File: src/rtl/pool1_sched_pkg.sv
// Shared state encoding and geometry helpers for the pool1 line-buffer write scheduler.
package pool1_sched_pkg;

  typedef enum logic [2:0] {
    ST_IDLE  = 3'd0,
    ST_ARMED = 3'd1,
    ST_WRITE = 3'd2,
    ST_GAP   = 3'd3,
    ST_DONE  = 3'd4
  } sched_state_e;

  localparam int LENGTH_DEF     = 29;
  localparam int HEIGHT_DEF     = 29;
  localparam int STRIDE_IN_DEF  = 2;
  localparam int PAR_NUM_DEF    = 4;
  localparam int MEM_HEIGHT_DEF = 8;

  function automatic int ceil_div(input int a, input int b);
    return (a + b - 1) / b;
  endfunction

  // Groups per row pair, row pairs per frame, ring capacity in pairs, WRITE-state length.
  localparam int GPR   = ceil_div(LENGTH_DEF, STRIDE_IN_DEF);
  localparam int NPAIR = ceil_div(HEIGHT_DEF, STRIDE_IN_DEF);
  localparam int CAP   = MEM_HEIGHT_DEF / STRIDE_IN_DEF;
  localparam int WIN   = PAR_NUM_DEF + 1;

endpackage

File: src/rtl/pool1_row_credit.sv
// Row-pair occupancy counter: reserve on the first group of a pair, release on consumer pulse.
module pool1_row_credit #(
  parameter int CAP   = 4,
  parameter int OCC_W = 3
) (
  input  logic             clk_in,
  input  logic             rst,
  input  logic             reserve_i,
  input  logic             release_i,
  output logic [OCC_W-1:0] occ_o,
  output logic             full_o,
  output logic             err_underflow_o
);

  logic [OCC_W-1:0] occ_q, occ_d;
  logic             err_q, err_d;

  // A reserve and a release in the same cycle cancel, even at zero occupancy.
  always_comb begin
    occ_d = occ_q;
    err_d = err_q;
    if (reserve_i && !release_i) begin
      if (occ_q != OCC_W'(CAP)) occ_d = occ_q + 1'b1;
    end else if (release_i && !reserve_i) begin
      if (occ_q == '0) err_d = 1'b1;
      else             occ_d = occ_q - 1'b1;
    end
  end

  always_ff @(posedge clk_in) begin
    if (rst) begin
      occ_q <= '0;
      err_q <= 1'b0;
    end else begin
      occ_q <= occ_d;
      err_q <= err_d;
    end
  end

  assign occ_o           = occ_q;
  assign full_o          = (occ_q == OCC_W'(CAP));
  assign err_underflow_o = err_q;

endmodule

File: src/rtl/pool1_buf_scheduler.sv
// Sequences pool1 pixel groups into the line buffer with spaced start pulses and row-pair credit.
import pool1_sched_pkg::*;

module pool1_buf_scheduler #(
  parameter int DATA_W     = 256,
  parameter int LENGTH     = LENGTH_DEF,
  parameter int HEIGHT     = HEIGHT_DEF,
  parameter int STRIDE_IN  = STRIDE_IN_DEF,
  parameter int PAR_NUM    = PAR_NUM_DEF,
  parameter int MEM_HEIGHT = MEM_HEIGHT_DEF,
  parameter int CNT_W      = 5
) (
  input  logic              clk_in,
  input  logic              rst,
  input  logic              frame_start,
  input  logic              up_valid,
  input  logic [DATA_W-1:0] up_data,
  output logic              up_ready,
  output logic              buf_start,
  output logic [DATA_W-1:0] buf_data,
  input  logic              rel_pair,
  output logic [2:0]        occ,
  output logic              frame_done,
  output logic              err_underflow,
  output sched_state_e      dbg_state
);

  localparam int L_GPR   = ceil_div(LENGTH, STRIDE_IN);
  localparam int L_NPAIR = ceil_div(HEIGHT, STRIDE_IN);
  localparam int L_CAP   = MEM_HEIGHT / STRIDE_IN;
  localparam int L_WIN   = PAR_NUM + 1;
  localparam int WCNT_W  = $clog2(L_WIN);

  // Handshake: a group transfers on a cycle where up_valid && up_ready; up_ready never looks at up_valid.
  sched_state_e      state_q;
  logic [WCNT_W-1:0] wcnt_q;
  logic [CNT_W-1:0]  col_q, pair_q;
  logic              last_q;
  logic              buf_start_q;
  logic [DATA_W-1:0] buf_data_q;
  logic              frame_done_q;
  logic              credit_full;
  logic              hs;

  assign up_ready = (state_q == ST_ARMED) && ((col_q != '0) || !credit_full);
  assign hs       = up_valid && up_ready;

  pool1_row_credit #(.CAP(L_CAP), .OCC_W(3)) u_credit (
    .clk_in          (clk_in),
    .rst             (rst),
    .reserve_i       (hs && (col_q == '0)),
    .release_i       (rel_pair),
    .occ_o           (occ),
    .full_o          (credit_full),
    .err_underflow_o (err_underflow)
  );

  always_ff @(posedge clk_in) begin
    if (rst) begin
      state_q      <= ST_IDLE;
      wcnt_q       <= '0;
      col_q        <= '0;
      pair_q       <= '0;
      last_q       <= 1'b0;
      buf_start_q  <= 1'b0;
      buf_data_q   <= '0;
      frame_done_q <= 1'b0;
    end else begin
      buf_start_q  <= 1'b0;
      frame_done_q <= 1'b0;
      case (state_q)
        ST_IDLE: begin
          if (frame_start) begin
            state_q <= ST_ARMED;
            col_q   <= '0;
            pair_q  <= '0;
          end
        end
        ST_ARMED: begin
          if (hs) begin
            state_q     <= ST_WRITE;
            buf_start_q <= 1'b1;
            buf_data_q  <= up_data;
            wcnt_q      <= '0;
            last_q      <= (pair_q == CNT_W'(L_NPAIR - 1)) && (col_q == CNT_W'(L_GPR - 1));
            if (col_q == CNT_W'(L_GPR - 1)) begin
              col_q  <= '0;
              pair_q <= pair_q + 1'b1;
            end else begin
              col_q <= col_q + 1'b1;
            end
          end
        end
        // The extra WRITE cycle plus GAP keeps start low long enough for the buffer to re-arm.
        ST_WRITE: begin
          if (wcnt_q == WCNT_W'(L_WIN - 1)) state_q <= ST_GAP;
          else                              wcnt_q  <= wcnt_q + 1'b1;
        end
        ST_GAP: begin
          if (last_q) begin
            state_q      <= ST_DONE;
            frame_done_q <= 1'b1;
          end else begin
            state_q <= ST_ARMED;
          end
        end
        ST_DONE:  state_q <= ST_IDLE;
        default:  state_q <= ST_IDLE;
      endcase
    end
  end

  assign buf_start  = buf_start_q;
  assign buf_data   = buf_data_q;
  assign frame_done = frame_done_q;
  assign dbg_state  = state_q;

endmodule
File: config.mk
export PLATFORM = ihp-sg13g2
export DESIGN_NAME = pool1_buf_scheduler
export DESIGN_NICKNAME = d
export VERILOG_FILES = /design/src/rtl/pool1_sched_pkg.sv /design/src/rtl/pool1_row_credit.sv /design/src/rtl/pool1_buf_scheduler.sv
export SDC_FILE = /design/constraint.sdc
export NUM_CORES = 1
export LEC_CHECK = 0
export BUFFER_PORTS_ARGS = -buffer_cell sg13g2_buf_4
export CAP_MARGIN = 20
export CORE_MARGIN = 20
export CORE_UTILIZATION = 50
export CTS_CLUSTER_SIZE = 7
export DETAILED_ROUTE_END_ITERATION = 12
export GPL_TIMING_DRIVEN = 0
export HOLD_SLACK_MARGIN = 0.06
export PLACE_DENSITY = 0.8
export SLEW_MARGIN = 20
export SYNTH_ARGS = -nofsm -noshare
export SYNTH_HDL_FRONTEND = slang
export SYNTH_HIERARCHICAL = 1
export SYNTH_SLANG_ARGS = --single-unit
export TNS_END_PERCENT = 20
File: constraint.sdc
create_clock -name clk_in -period 2.2 [get_ports clk_in]
set_clock_uncertainty 0.2 [all_clocks]
set_input_delay 0.11 -clock clk_in [delete_from_list [all_inputs] [get_ports clk_in]]
set_output_delay 0.11 -clock clk_in [all_outputs]
set_load 0.01 [all_outputs]
# After elaboration in Yosys (flattened, before gate mapping)
# Index checks and enable logic that the tools add are counted.
# classes
add_sub_neg,5
n_eq_ne,15
n_mux,21
n_bitwise,3
reduce_logical,26
# ops
cell,n
3-bit two-way mux,10
5-bit two-way mux,5
5-bit one-hot mux with 2 select lines,2
3-bit AND reduction,5
3-bit one-hot mux with 4 select lines,1
"5-bit by 1-bit adder with 5-bit output, second input constant",2
"5-bit by 4-bit equality test with 1-bit output, second input constant",2
"2-bit != test, second input constant",5
"3-bit by 1-bit adder with 3-bit output, second input constant",2
"3-bit by 2-bit equality test with 1-bit output, second input constant",2
"3-bit equality test, second input constant",2
1-bit logical AND,6
3-bit logical NOT,2
3-bit one-hot mux with 2 select lines,1
2-bit nonzero test,3
5-bit logical NOT,1
5-bit nonzero test,1
"2-bit by 1-bit != test with 1-bit output, second input constant",2
4-bit AND reduction,1
2-bit OR reduction,2
"3-bit by 1-bit equality test with 1-bit output, second input constant",1
1-bit logical NOT,3
"3-bit != test, second input constant",1
1-bit NOT,3
other kinds (4),5
# totals
ff_bits,279
in_bits,261
elab_cells,80

# Depth between registers and ports, before layout
# Gate-level depths: netlist of run 1.
# depth
word_depth,10
depth_mapped,12

# Hierarchy
# The synthesis of run 1 kept the hierarchy.
# modules_own_cells
mod,instances,cells_each,area_each_um2,seq_area_each_um2
pool1_buf_scheduler,1,1253,25142.1,13471.9
pool1_row_credit,1,29,462.7,196.0

# Worst setup path after synthesis of run 1
# Ideal clock, no wire load.
# synth_path
kind,register to register
start,"register u_credit.occ_q[0], in the netlist u_credit/occ_o[0]"
end,"register u_credit.occ_q[1], in the netlist u_credit/occ_o[1]"
setup_ps,139
arrival_time_ps,1664
t_required_ps,1861
path_slack_ps,198
path_stages_with_launch,13
path_buffers,3
synth_period_minus_slack_ps,2002
path_cell_list,dfrbpq_1 nor2_1 and2_1 inv_1 nor4_2 nand3b_1 buf_8 buf_16 buf_16 nor4_1 nor2b_2 a221oi_1 nor4_1
# synth_via
elab_chain_len,10
# synth_lines
item,line_no,rtl
from (decl),pool1_row_credit.sv:15,"logic [OCC_W-1:0] occ_q, occ_d;"
from (signal assigned),pool1_row_credit.sv:32,occ_q <= '0;
from (signal assigned),pool1_row_credit.sv:35,occ_q <= occ_d;
3-bit equality test *,pool1_row_credit.sv:41,assign full_o = (occ_q == OCC_W'(CAP));
named net credit_full,pool1_buf_scheduler.sv:42,logic credit_full;
1-bit logical NOT *,pool1_buf_scheduler.sv:45,assign up_ready = (state_q == ST_ARMED) && ((col_q != '0) || !credit_full);
1-bit logical OR *,pool1_buf_scheduler.sv:45,
1-bit logical AND *,pool1_buf_scheduler.sv:45,
1-bit logical AND *,pool1_buf_scheduler.sv:46,assign hs = up_valid && up_ready;
1-bit logical AND *,pool1_buf_scheduler.sv:51,".reserve_i (hs && (col_q == '0)),"
1-bit logical NOT,pool1_row_credit.sv:24,end else if (release_i && !reserve_i) begin
1-bit logical AND,pool1_row_credit.sv:24,
2-bit nonzero test (no source line),--,
3-bit AND reduction (no source line),--,
# The timed path passes the listed nets; every way through them passes the cells marked *. The select of a mux whose other input is x is not followed.
# A chain may end at the register's enable or synchronous reset.

# Final worst setup path of run 1
# layout_path
start,"register u_credit.occ_q[0], in the netlist u_credit/occ_o[0]"
end,"register buf_data_q[40], in the netlist buf_data[40]"
# layout_via
elab_chain_len,6
# layout_lines
item,line_no,rtl
3-bit equality test,pool1_row_credit.sv:41,
named net credit_full,pool1_buf_scheduler.sv:42,
1-bit logical NOT,pool1_buf_scheduler.sv:45,
1-bit logical OR,pool1_buf_scheduler.sv:45,
1-bit logical AND,pool1_buf_scheduler.sv:45,
1-bit logical AND,pool1_buf_scheduler.sv:46,
2-bit AND reduction (no source line),--,
to (signal assigned),pool1_buf_scheduler.sv:83,buf_data_q <= up_data;
to (decl),pool1_buf_scheduler.sv:40,logic [DATA_W-1:0] buf_data_q;
# The timed path passes the listed nets, and every way through them passes these cells.

==> results of run 1 <==
worst paths after layout:
check                                   to                     start  slack [ns]
setup / recovery              buf_data[40]         u_credit/occ_o[0]        0.12
hold / removal    u_credit/err_underflow_o  u_credit/err_underflow_o         0.1
setup reg to reg              buf_data[40]         u_credit/occ_o[0]        0.12
hold reg to reg   u_credit/err_underflow_o  u_credit/err_underflow_o         0.1
logic make-up after synthesis:
kind of cell / Yosys count
xor+xnor: 5
other cells: 2
flops: 279
buf+inv: 107
compound gates: 285
simple gates: 604
repair_timing:
| action | in CTS | in global routing |
|---|---|---|
| hold endpoints to repair | 269 | 0 |
| pin swaps | 2 | 5 |
| setup buffers | 5 | 0 |
| hold buffers | 260 | 0 |
| gates resized for setup | 14 | 23 |
| setup endpoints to repair | 249 | 148 |
metal layers:
metal,GRT usage [%],vias to the layer above,wire (µm)
Metal1,-,6565,-
Metal2,38.0,6507,44000
Metal3,22.4,478,35000
Metal4,0.760,6,3740
Metal5,0,-,52
flip-flops by register name, indices dropped and copies added (netlist names):
signal / flops
col_q: 5
last_q: 1
pair_q: 5
u_credit/err_underflow_o: 1
dbg_state: 3
frame_done: 1
buf_start: 1
buf_data: 256
u_credit/occ_o: 3
wcnt_q: 3
worst max-delay path: cells and delay by family (launching register included):
family,cells,cell delay (ns)
flip-flops,1,0.19
buffers and inverters,7,0.83
AO/OA/AOI/OAI,1,0.09
AND/OR/NAND/NOR,5,0.63
cells in the mapped netlist, drive strengths merged:
library cell | count | area [µm²]
nand3b | 7 | 88.9
and2 | 6 | 54.4
or3 | 2 | 25.4
nand2 | 523 | 4720
dfrbpq | 279 | 13700
a22oi | 1 | 10.8
or4 | 1 | 14.5
xor2 | 4 | 58.1
nand3 | 5 | 45.4
nand4 | 4 | 43.5
and4 | 1 | 14.5
xnor2 | 1 | 14.5
nand2b | 8 | 83.5
and3 | 3 | 38.1
or2 | 5 | 45.4
tiehi | 2 | 14.5
buf | 101 | 2300
nor4 | 8 | 98.0
nor3 | 6 | 54.4
inv | 6 | 32.7
a21o | 4 | 50.8
nor2b | 11 | 107
a21oi | 269 | 3810
nor2 | 14 | 105
o21ai | 8 | 72.6
a221oi | 3 | 43.5
layout make-up:
cell class / count / area [µm²] / area share (%)
multi-input combinational: 894 / 9620 / 22.7
clock buffer: 49 / 2030 / 4.78
clock inverter: 1 / 5.44 / 0.0128
buffer: 101 / 2300 / 5.42
tie: 279 / 2020 / 4.78
inverter: 6 / 32.7 / 0.0771
sequential: 279 / 13700 / 32.3
timing repair buffer: 881 / 12700 / 30.0
per-stage QoR:
stage          power [mW]  utilization [%]  instances   TNS, ns
6_report             13.8             84.0       2490         0
4_1_cts              13.6             83.9       2490         0
2_1_floorplan        8.08                -       1559         0
3_3_place_gp         8.75             69.9       2085  -0.00943
5_1_grt              14.1             84.0       2490         0
3_5_place_dp         8.85             71.2       2175    -84.80
where the power goes:
group | internal (mW) | total, mW | switching, mW
Sequential | 7.17 | 7.28 | 0.114
Combinational | 1.07 | 1.92 | 0.849
Clock | 2.93 | 4.55 | 1.61
Total | 11.2 | 13.8 | 2.57
==> metrics, run 1 <==
number of buffers on the longest clock path=3; Crit path required time=2.16 ns; synthesized area divided by synthesized cell count=20.0 µm²; area share of and/or/nand/nor cells after synthesis=21.6%; area of the die=70900 µm²; antenna fix cells=0; CP arrival=2.04 ns; clk sinks=279; placement-stage worst setup slack=-0.730 ns; Tot GR Track Use=14.9%; final setup violation count=0; clk slew on worst S/H paths=0.02 ns; synth unique cells=36; number of design-rule violations left by the first detailed-router iteration=812; DRC violations left=0; via count of the routed design=13600; Ys Warns=4; starting density of the core=50.8%; status=complete, no violations; global-route wire length before repair=118000 µm; share of the yosys chip area belonging to registers=53.4%; worst-case setup margin in the final layout=0.121 ns; Syn Inst Count=1282; root buffer selected by CTS=sg13g2_buf_8; worst hold slack across all endpoints=0.0956 ns; worst max-slew margin expressed relative to the limit=87.6%; post-route antenna net violation count=0; post-detailed-route via-to-cell ratio=5.44; fraction of layout cells with a size suffix above 1=47.4%; reported max-cap violation count=0; number of antenna violations at the first check in global routing=0; pins over their fanout limit=0; unrepaired setup endpoints after global routing=false; post-synthesis share of cell area spent on xor and xnor gates=0.283%; share of the synthesized area in compound gates (AO/OA/AOI/OAI)=15.6%; clock latency on the worst-skew pair=0.30 ns; #FFs+latches synth=279; Placement Cell Area=35900 µm²; num tapcells=0; top-level port count=527; slew of the pin with the lowest slew margin=0.312 ns; commonest cells after routing, fill and taps aside=sg13g2_buf_4 (531), sg13g2_tiehi (279), sg13g2_dfrbpq_1 (277); TritonCTS clock tree=built; Die Height=266 µm; Cell Area, Synth=25600 µm²; slowest library cell on the worst path=sg13g2_buf_4; number of levels the H-tree was split into=3; power density normalized to cell area=325 nW/µm²; final-report max-slew violation count=0; worst stage delay on the critical path=0.21 ns; largest net degree at the start of global routing=9; leakage power=1020 nW; min-delay worst type=register to register; port bufs=526; CORE AREA=50400 µm²; drt wl/cell=33.2 µm; final hold viol count=0; die width=266 µm; list of cells traversed by the critical path=buf_8 > nor2_2 > and2_1 > inv_1 > nor4_2 > nand3b_1 > buf_8 > buf_16 > buf_4 > buf_16 > buf_2 > nand2_2 > a21oi_2; growth of design area from synthesis to finish=65.5%; startpoint types=register; main combinational cell family by area after synthesis=simple AND/OR/NAND/NOR gates; sort of element at the end of the critical path=register; Final nets=2752; via count of the first global-routing pass=14300; total wire length after detailed routing=82800 µm; number of fill cells=1551; IR drop worst, VDD=8.32 mV; DP HPWL=56300 µm; clock period minus final worst setup slack=2.08 ns; Min-Delay Path Depth=2; fraction of the cycle the final worst path needs=94.5%; cts bufs inserted=49; Std-Cell Rows=59; summed area of non-filler cells in the final layout=42400 µm²; remaining global-route overflow=0; path type of the worst setup path=register to register; Placer Congestion=0.613; depth of the most critical reg-to-reg path=13; Max FO, Critical Path=8; commonest non-fill, non-tap cell in the layout=sg13g2_buf_4; multiplexer fraction of the synthesized cell area=0%; 1st-pass router iterations=5; Fmax=481 MHz
(Power assumes the default switching activity.)
==> inputs of run 2 (changes only) <==
--- a/config.mk
+++ b/config.mk
@@ -9,9 +9,9 @@
 export CAP_MARGIN = 20
 export CORE_MARGIN = 20
 export CORE_UTILIZATION = 50
+export CTS_BUF_LIST = sg13g2_buf_4 sg13g2_buf_8 sg13g2_buf_16
 export CTS_CLUSTER_SIZE = 7
 export DETAILED_ROUTE_END_ITERATION = 12
-export GPL_TIMING_DRIVEN = 0
 export HOLD_SLACK_MARGIN = 0.06
 export PLACE_DENSITY = 0.8
 export SLEW_MARGIN = 20
==> constraint.sdc (replaced) <==
create_clock -name clk_in -period 2.6 [get_ports clk_in]
set_clock_uncertainty 0.2 [all_clocks]
set_input_delay 0.13 -clock clk_in [delete_from_list [all_inputs] [get_ports clk_in]]
set_output_delay 0.13 -clock clk_in [all_outputs]
set_load 0.01 [all_outputs]
==> run 2 against run 1 <==
Against the previous run:
- final cell count fell by 1.5%
- largest power group unchanged
- cell area fell by 4.3%
- largest cell class is now sequential cells
- worst setup slack improved by 0.057 ns
- clock power fell by 16%
- highest routed layer unchanged
- global-route usage fell by 0.54 points
- total power fell by 17%
==> metrics, run 2 (synthesized netlist as in run 1, its figures left out) <==
1st-pass router iterations=5; placement-stage worst setup slack=0.366 ns; clock latency on the worst-skew pair=0.30 ns; Fmax=413 MHz; post-cts sizing count=0; IR drop worst, VDD=15.4 mV; antenna fix cells=0; CORE AREA=50400 µm²; slew of the pin with the lowest slew margin=0.462 ns; clk sinks=279; area of the multi-input gates=9590 µm²; number of design-rule violations left by the first detailed-router iteration=837; worst max-slew margin expressed relative to the limit=81.6%; Max FO, Critical Path=8; top-level port count=527; DRC violations left=0; depth of the most critical reg-to-reg path=10; number of buffers on the longest clock path=3; area of the die=70900 µm²; global-route wire length before repair=114000 µm; largest net degree at the start of global routing=9; final-report max-slew violation count=0; drt wl/cell=32.6 µm; terminating pin of the worst hold path=u_credit/err_underflow_o; commonest cells after routing, fill and taps aside=sg13g2_buf_4 (527), sg13g2_dfrbpq_1 (279), sg13g2_tiehi (279); power density normalized to cell area=281 nW/µm²; Die Height=266 µm; min-delay worst type=register to register; status=complete, no violations; post-detailed-route via-to-cell ratio=5.51; remaining global-route overflow=0; r2r startpoint=col_q[0]; slack of the worst reg-to-reg path=0.18 ns; final setup violation count=0; sort of element at the end of the critical path=register; Crit path required time=2.58 ns; unrepaired setup endpoints after global routing=false; Net Switching=2.12 mW; Placed Instances=2129; TritonCTS clock tree=built; cts bufs inserted=49; worst hold start=u_credit/err_underflow_o; number of antenna violations at the first check in global routing=0; Tot GR Track Use=14.3%; post-route antenna net violation count=0; Std-Cell Rows=59; area used by sequential logic in the layout=13700 µm²; startpoint types=register; fraction of power spent switching nets=18.6%; growth of design area from synthesis to finish=58.3%; worst-case setup margin in the final layout=0.179 ns; path type of the worst setup path=register to register; number of fill cells=1688; root buffer selected by CTS=sg13g2_buf_8; clock period minus final worst setup slack=2.42 ns; die width=266 µm; Clk network pwr share=33.6%; clk slew on worst S/H paths=0.02 ns; via count of the first global-routing pass=14000; fraction of layout cells with a size suffix above 1=44.8%; count of non-filler cells in the finished layout=2452; P_int=9.29 mW; sequential power share=54.0%; leakage power=1080 nW; fin util=80.4%; reported max-cap violation count=0; total wire length after detailed routing=79900 µm; Placer Congestion=0.621; DP HPWL=52900 µm; via count of the routed design=13500; worst reg2reg path endpoint=buf_data[146]; num tapcells=0; Post-CTS Setup Inserts=0; CP arrival=2.40 ns; flip-flop count of the largest register after layout=256; number of levels the H-tree was split into=3; starting density of the core=50.8%; pins over their fanout limit=0; final setup TNS=0 ns; fraction of the cycle the final worst path needs=93.1%; final hold viol count=0; commonest non-fill, non-tap cell in the layout=sg13g2_buf_4; proportion of power drawn by combinational gates=12.4%; Final nets=2714; port bufs=526; Min-Delay Path Depth=2
## run 2: final cells by class
class | instances | area share [%]
Timing Repair Buffer | 944 | 32.5
Sequential cell | 279 | 33.7
Multi-Input combinational cell | 894 | 23.7
Clock buffer | 49 | 5.00
Inverter | 6 | 0.0806
Tie cell | 279 | 4.99
Clock inverter | 1 | 0.0134
## run 2: power groups by stage
| stage | registers (mW) | logic (mW) | clock network [mW] |
|---|---|---|---|
| 3_5_place_dp | 6.20 | 1.07 | 0 |
| 6_report | 6.17 | 1.41 | 3.83 |
| 5_1_grt | 6.17 | 1.50 | 3.99 |
| 2_1_floorplan | 6.22 | 0.622 | 0 |
| 4_1_cts | 6.16 | 1.34 | 3.80 |
| 3_3_place_gp | 6.19 | 1.05 | 0 |
## run 2: critical path, stage by stage, from the launching register on
cell	delay [ns]
sg13g2_dfrbpq_1	0.25
sg13g2_or2_1	0.19
sg13g2_nor4_2	0.09
sg13g2_nor3_1	0.17
sg13g2_buf_2	0.19
sg13g2_buf_2	0.16
sg13g2_buf_1	0.21
sg13g2_buf_1	0.23
sg13g2_nand2_1	0.13
sg13g2_a21oi_2	0.08
sg13g2_dlygate4sd3_1	0.38
## run 2: per-stage QoR
step | power (mW) | hold slack, ns | cell area (µm²)
floorplan | 6.84 | -0.0173 | 27600
global placement | 7.24 | 0.0874 | 34000
detailed placement | 7.27 | 0.0901 | 34000
CTS | 11.3 | 0.0993 | 40500
global route | 11.7 | 0.108 | 40500
finish | 11.4 | 0.0958 | 40500
## run 2: repair_timing
item	CTS	global route
setup endpoints to repair	0	0
hold endpoints to repair	268	0
hold buffers	273	0
## run 2: worst max-delay path by stage
stage / start / end / cells past startpoint
2_1_floorplan: u_credit/occ_o[0] / u_credit/occ_o[1] / 12
3_3_place_gp: u_credit/occ_o[1] / u_credit/occ_o[1] / 9
3_5_place_dp: u_credit/occ_o[1] / u_credit/occ_o[1] / 9
4_1_cts: u_credit/occ_o[1] / buf_data[146] / 10
5_1_grt: u_credit/occ_o[1] / buf_data[146] / 10
6_report: col_q[0] / buf_data[146] / 10
## run 2: per-layer routing
layer | wire length, µm | GRT usage, %
Metal5 | 30 | 0
Metal4 | 4320 | 1.26
Metal3 | 32600 | 20.6
Metal2 | 43000 | 37.4
==> inputs of run 3 (changes only) <==
--- a/config.mk
+++ b/config.mk
@@ -13,7 +13,7 @@
 export CTS_CLUSTER_SIZE = 7
 export DETAILED_ROUTE_END_ITERATION = 12
 export HOLD_SLACK_MARGIN = 0.06
-export PLACE_DENSITY = 0.8
+export PLACE_DENSITY = 0.91
 export SLEW_MARGIN = 20
 export SYNTH_ARGS = -nofsm -noshare
 export SYNTH_HDL_FRONTEND = slang
==> run 3 against run 2 <==
Against the previous run:
- total power grew 1.5%
- wire length up 18%
- largest cell class unchanged
- maximum frequency is 3.3% lower
- combinational power rose by 6%
- critical endpoint is now buf_data[191]
- clock power increased by 2%
- via count increased by 10%
- cell area rose by 0.83%
- highest routed layer unchanged
- global-route usage is 2.7 points higher
==> metrics, run 3 (synthesized netlist as in run 1, its figures left out) <==
status=complete, no violations; flip-flop count of the largest register after layout=256; num tapcells=0; list of cells traversed by the critical path=nor2_1 > and2_1 > inv_1 > nor4_2 > nand3b_1 > buf_8 > buf_8 > buf_1 > buf_1 > nand2_2 > a21oi_2 > dlygate4sd3_1; Max FO, Critical Path=8; TritonCTS clock tree=built; area used by sequential logic in the layout=13700 µm²; clk slew on worst S/H paths=0.03 ns; fraction of the cycle the final worst path needs=96.3%; Min-Delay Path Depth=2; slack of the worst reg-to-reg path=0.1 ns; number of buffers on the longest clock path=3; buffers plus inverters on the worst setup path=6; growth of design area from synthesis to finish=59.6%; worst max-slew margin expressed relative to the limit=79.7%; reported max-cap violation count=0; pins over their fanout limit=0; worst hold start=buf_data[224]; Crit path required time=2.58 ns; final hold viol count=0; number of fill cells=1465; clk sinks=279; Placed Instances=2129; sort of element at the end of the critical path=register; post-detailed-route via-to-cell ratio=6.06; min-delay worst type=register to register; Placer Congestion=0.625; remaining global-route overflow=0; top-level port count=527; commonest cells after routing, fill and taps aside=sg13g2_buf_4 (526), sg13g2_dlygate4sd3_1 (285), sg13g2_dfrbpq_1 (279), sg13g2_tiehi (279), sg13g2_nand2_1 (269); total wire length after detailed routing=94300 µm; fraction of layout cells with a size suffix above 1=45.1%; IR drop worst, VDD=8.06 mV; 1st-pass router iterations=5; Fmax=399 MHz; slew of the pin with the lowest slew margin=0.509 ns; slowest library cell on the worst path=sg13g2_dlygate4sd3_1; DP HPWL=53800 µm; worst reg2reg path endpoint=buf_data[191]; Std-Cell Rows=59; starting density of the core=50.8%; DRC violations left=0; post-layout total power=11.6 mW; number of antenna violations at the first check in global routing=0; CORE AREA=50400 µm²; final setup violation count=0; beginning of the critical path=u_credit/occ_o[1]; count of non-filler cells in the finished layout=2464; worst stage delay on the critical path=0.39 ns; area of the multi-input gates=9600 µm²; final-report max-slew violation count=0; commonest non-fill, non-tap cell in the layout=sg13g2_buf_4; number of levels the H-tree was split into=3; path type of the worst setup path=register to register; via count of the routed design=14900; antenna fix cells=0; Tot GR Track Use=17.0%; CP arrival=2.48 ns; r2r startpoint=u_credit/occ_o[1]; global-route wire length before repair=132000 µm; number of design-rule violations left by the first detailed-router iteration=1449; startpoint types=register; Die Height=266 µm; root buffer selected by CTS=sg13g2_buf_8; cts bufs inserted=49; area of the die=70900 µm²; clock latency on the worst-skew pair=0.31 ns; clock period minus final worst setup slack=2.50 ns; via count of the first global-routing pass=14700; post-route antenna net violation count=0; power density normalized to cell area=283 nW/µm²; die width=266 µm; critical path's top delay family=buffers and inverters; leakage power=1110 nW; largest net degree at the start of global routing=9; terminating pin of the worst hold path=buf_data[224]; drt wl/cell=38.3 µm; worst hold slack across all endpoints=0.100 ns; depth of the most critical reg-to-reg path=12; unrepaired setup endpoints after global routing=true; port bufs=526; Final nets=2726
-- run 3: cell types whose count changed in the layout (fill, tap and decap cells not counted) --
cell,delta
sg13g2_buf_1,-12
sg13g2_buf_2,+5
sg13g2_buf_4,-1
sg13g2_buf_8,+8
sg13g2_dlygate4sd3_1,+12
sg13g2_nor3_1,-1
sg13g2_nor3_2,+1
-- run 3: worst max-delay path by stage --
stage / to / slack, ns / cells after the start
3_3_place_gp: buf_data[45] / 0.62 / 11
6_report: buf_data[191] / 0.1 / 12
2_1_floorplan: u_credit/occ_o[1] / 0.60 / 12
5_1_grt: buf_data[139] / -0.005 / 12
4_1_cts: buf_data[75] / 0.16 / 11
3_5_place_dp: buf_data[42] / 0.46 / 11
-- run 3: report_power, final --
part | switching, mW | total [mW] | internal (mW)
clock | 1.43 | 3.91 | 2.48
combinational | 0.731 | 1.50 | 0.767
sequential | 0.111 | 6.18 | 6.06
total | 2.27 | 11.6 | 9.32
-- run 3: through the flow --
step / setup TNS (ns) / setup WS, ns / cell area [µm²] / util, %
3_5_place_dp: 0 / 0.465 / 34200 / 67.8
4_1_cts: 0 / 0.160 / 40900 / 81.0
6_report: 0 / 0.0952 / 40900 / 81.1
3_3_place_gp: 0 / 0.621 / 34200 / 67.8
5_1_grt: -0.00538 / -0.00538 / 40900 / 81.1
2_1_floorplan: 0 / 0.598 / 27600 / -
-- run 3: timing repair --
item | in CTS | in global routing
hold buffers | 285 | 0
setup buffers | 0 | 0
setup endpoints to repair | 0 | 12
resized for setup | 0 | 6
hold endpoints to repair | 270 | 0
-- run 3: final cells by class --
type,count,area share [%]
Multi-Input combinational cell,894,23.5
Tie cell,279,4.95
Clock inverter,1,0.0133
Inverter,6,0.0799
Clock buffer,49,4.96
Sequential cell,279,33.4
Timing Repair Buffer,956,33.1
-- run 3: tightest hold or removal path, cell delays in order (launching register included) --
cell	delay, ns
sg13g2_dfrbpq_1	0.18
sg13g2_nand2_2	0.04
sg13g2_a21oi_2	0.05
-- run 3: per-layer routing --
layer	global-route usage (%)	wire (µm)
Metal2	45.1	48400
Metal3	22.5	36000
Metal4	3.03	9800
Metal5	0	86
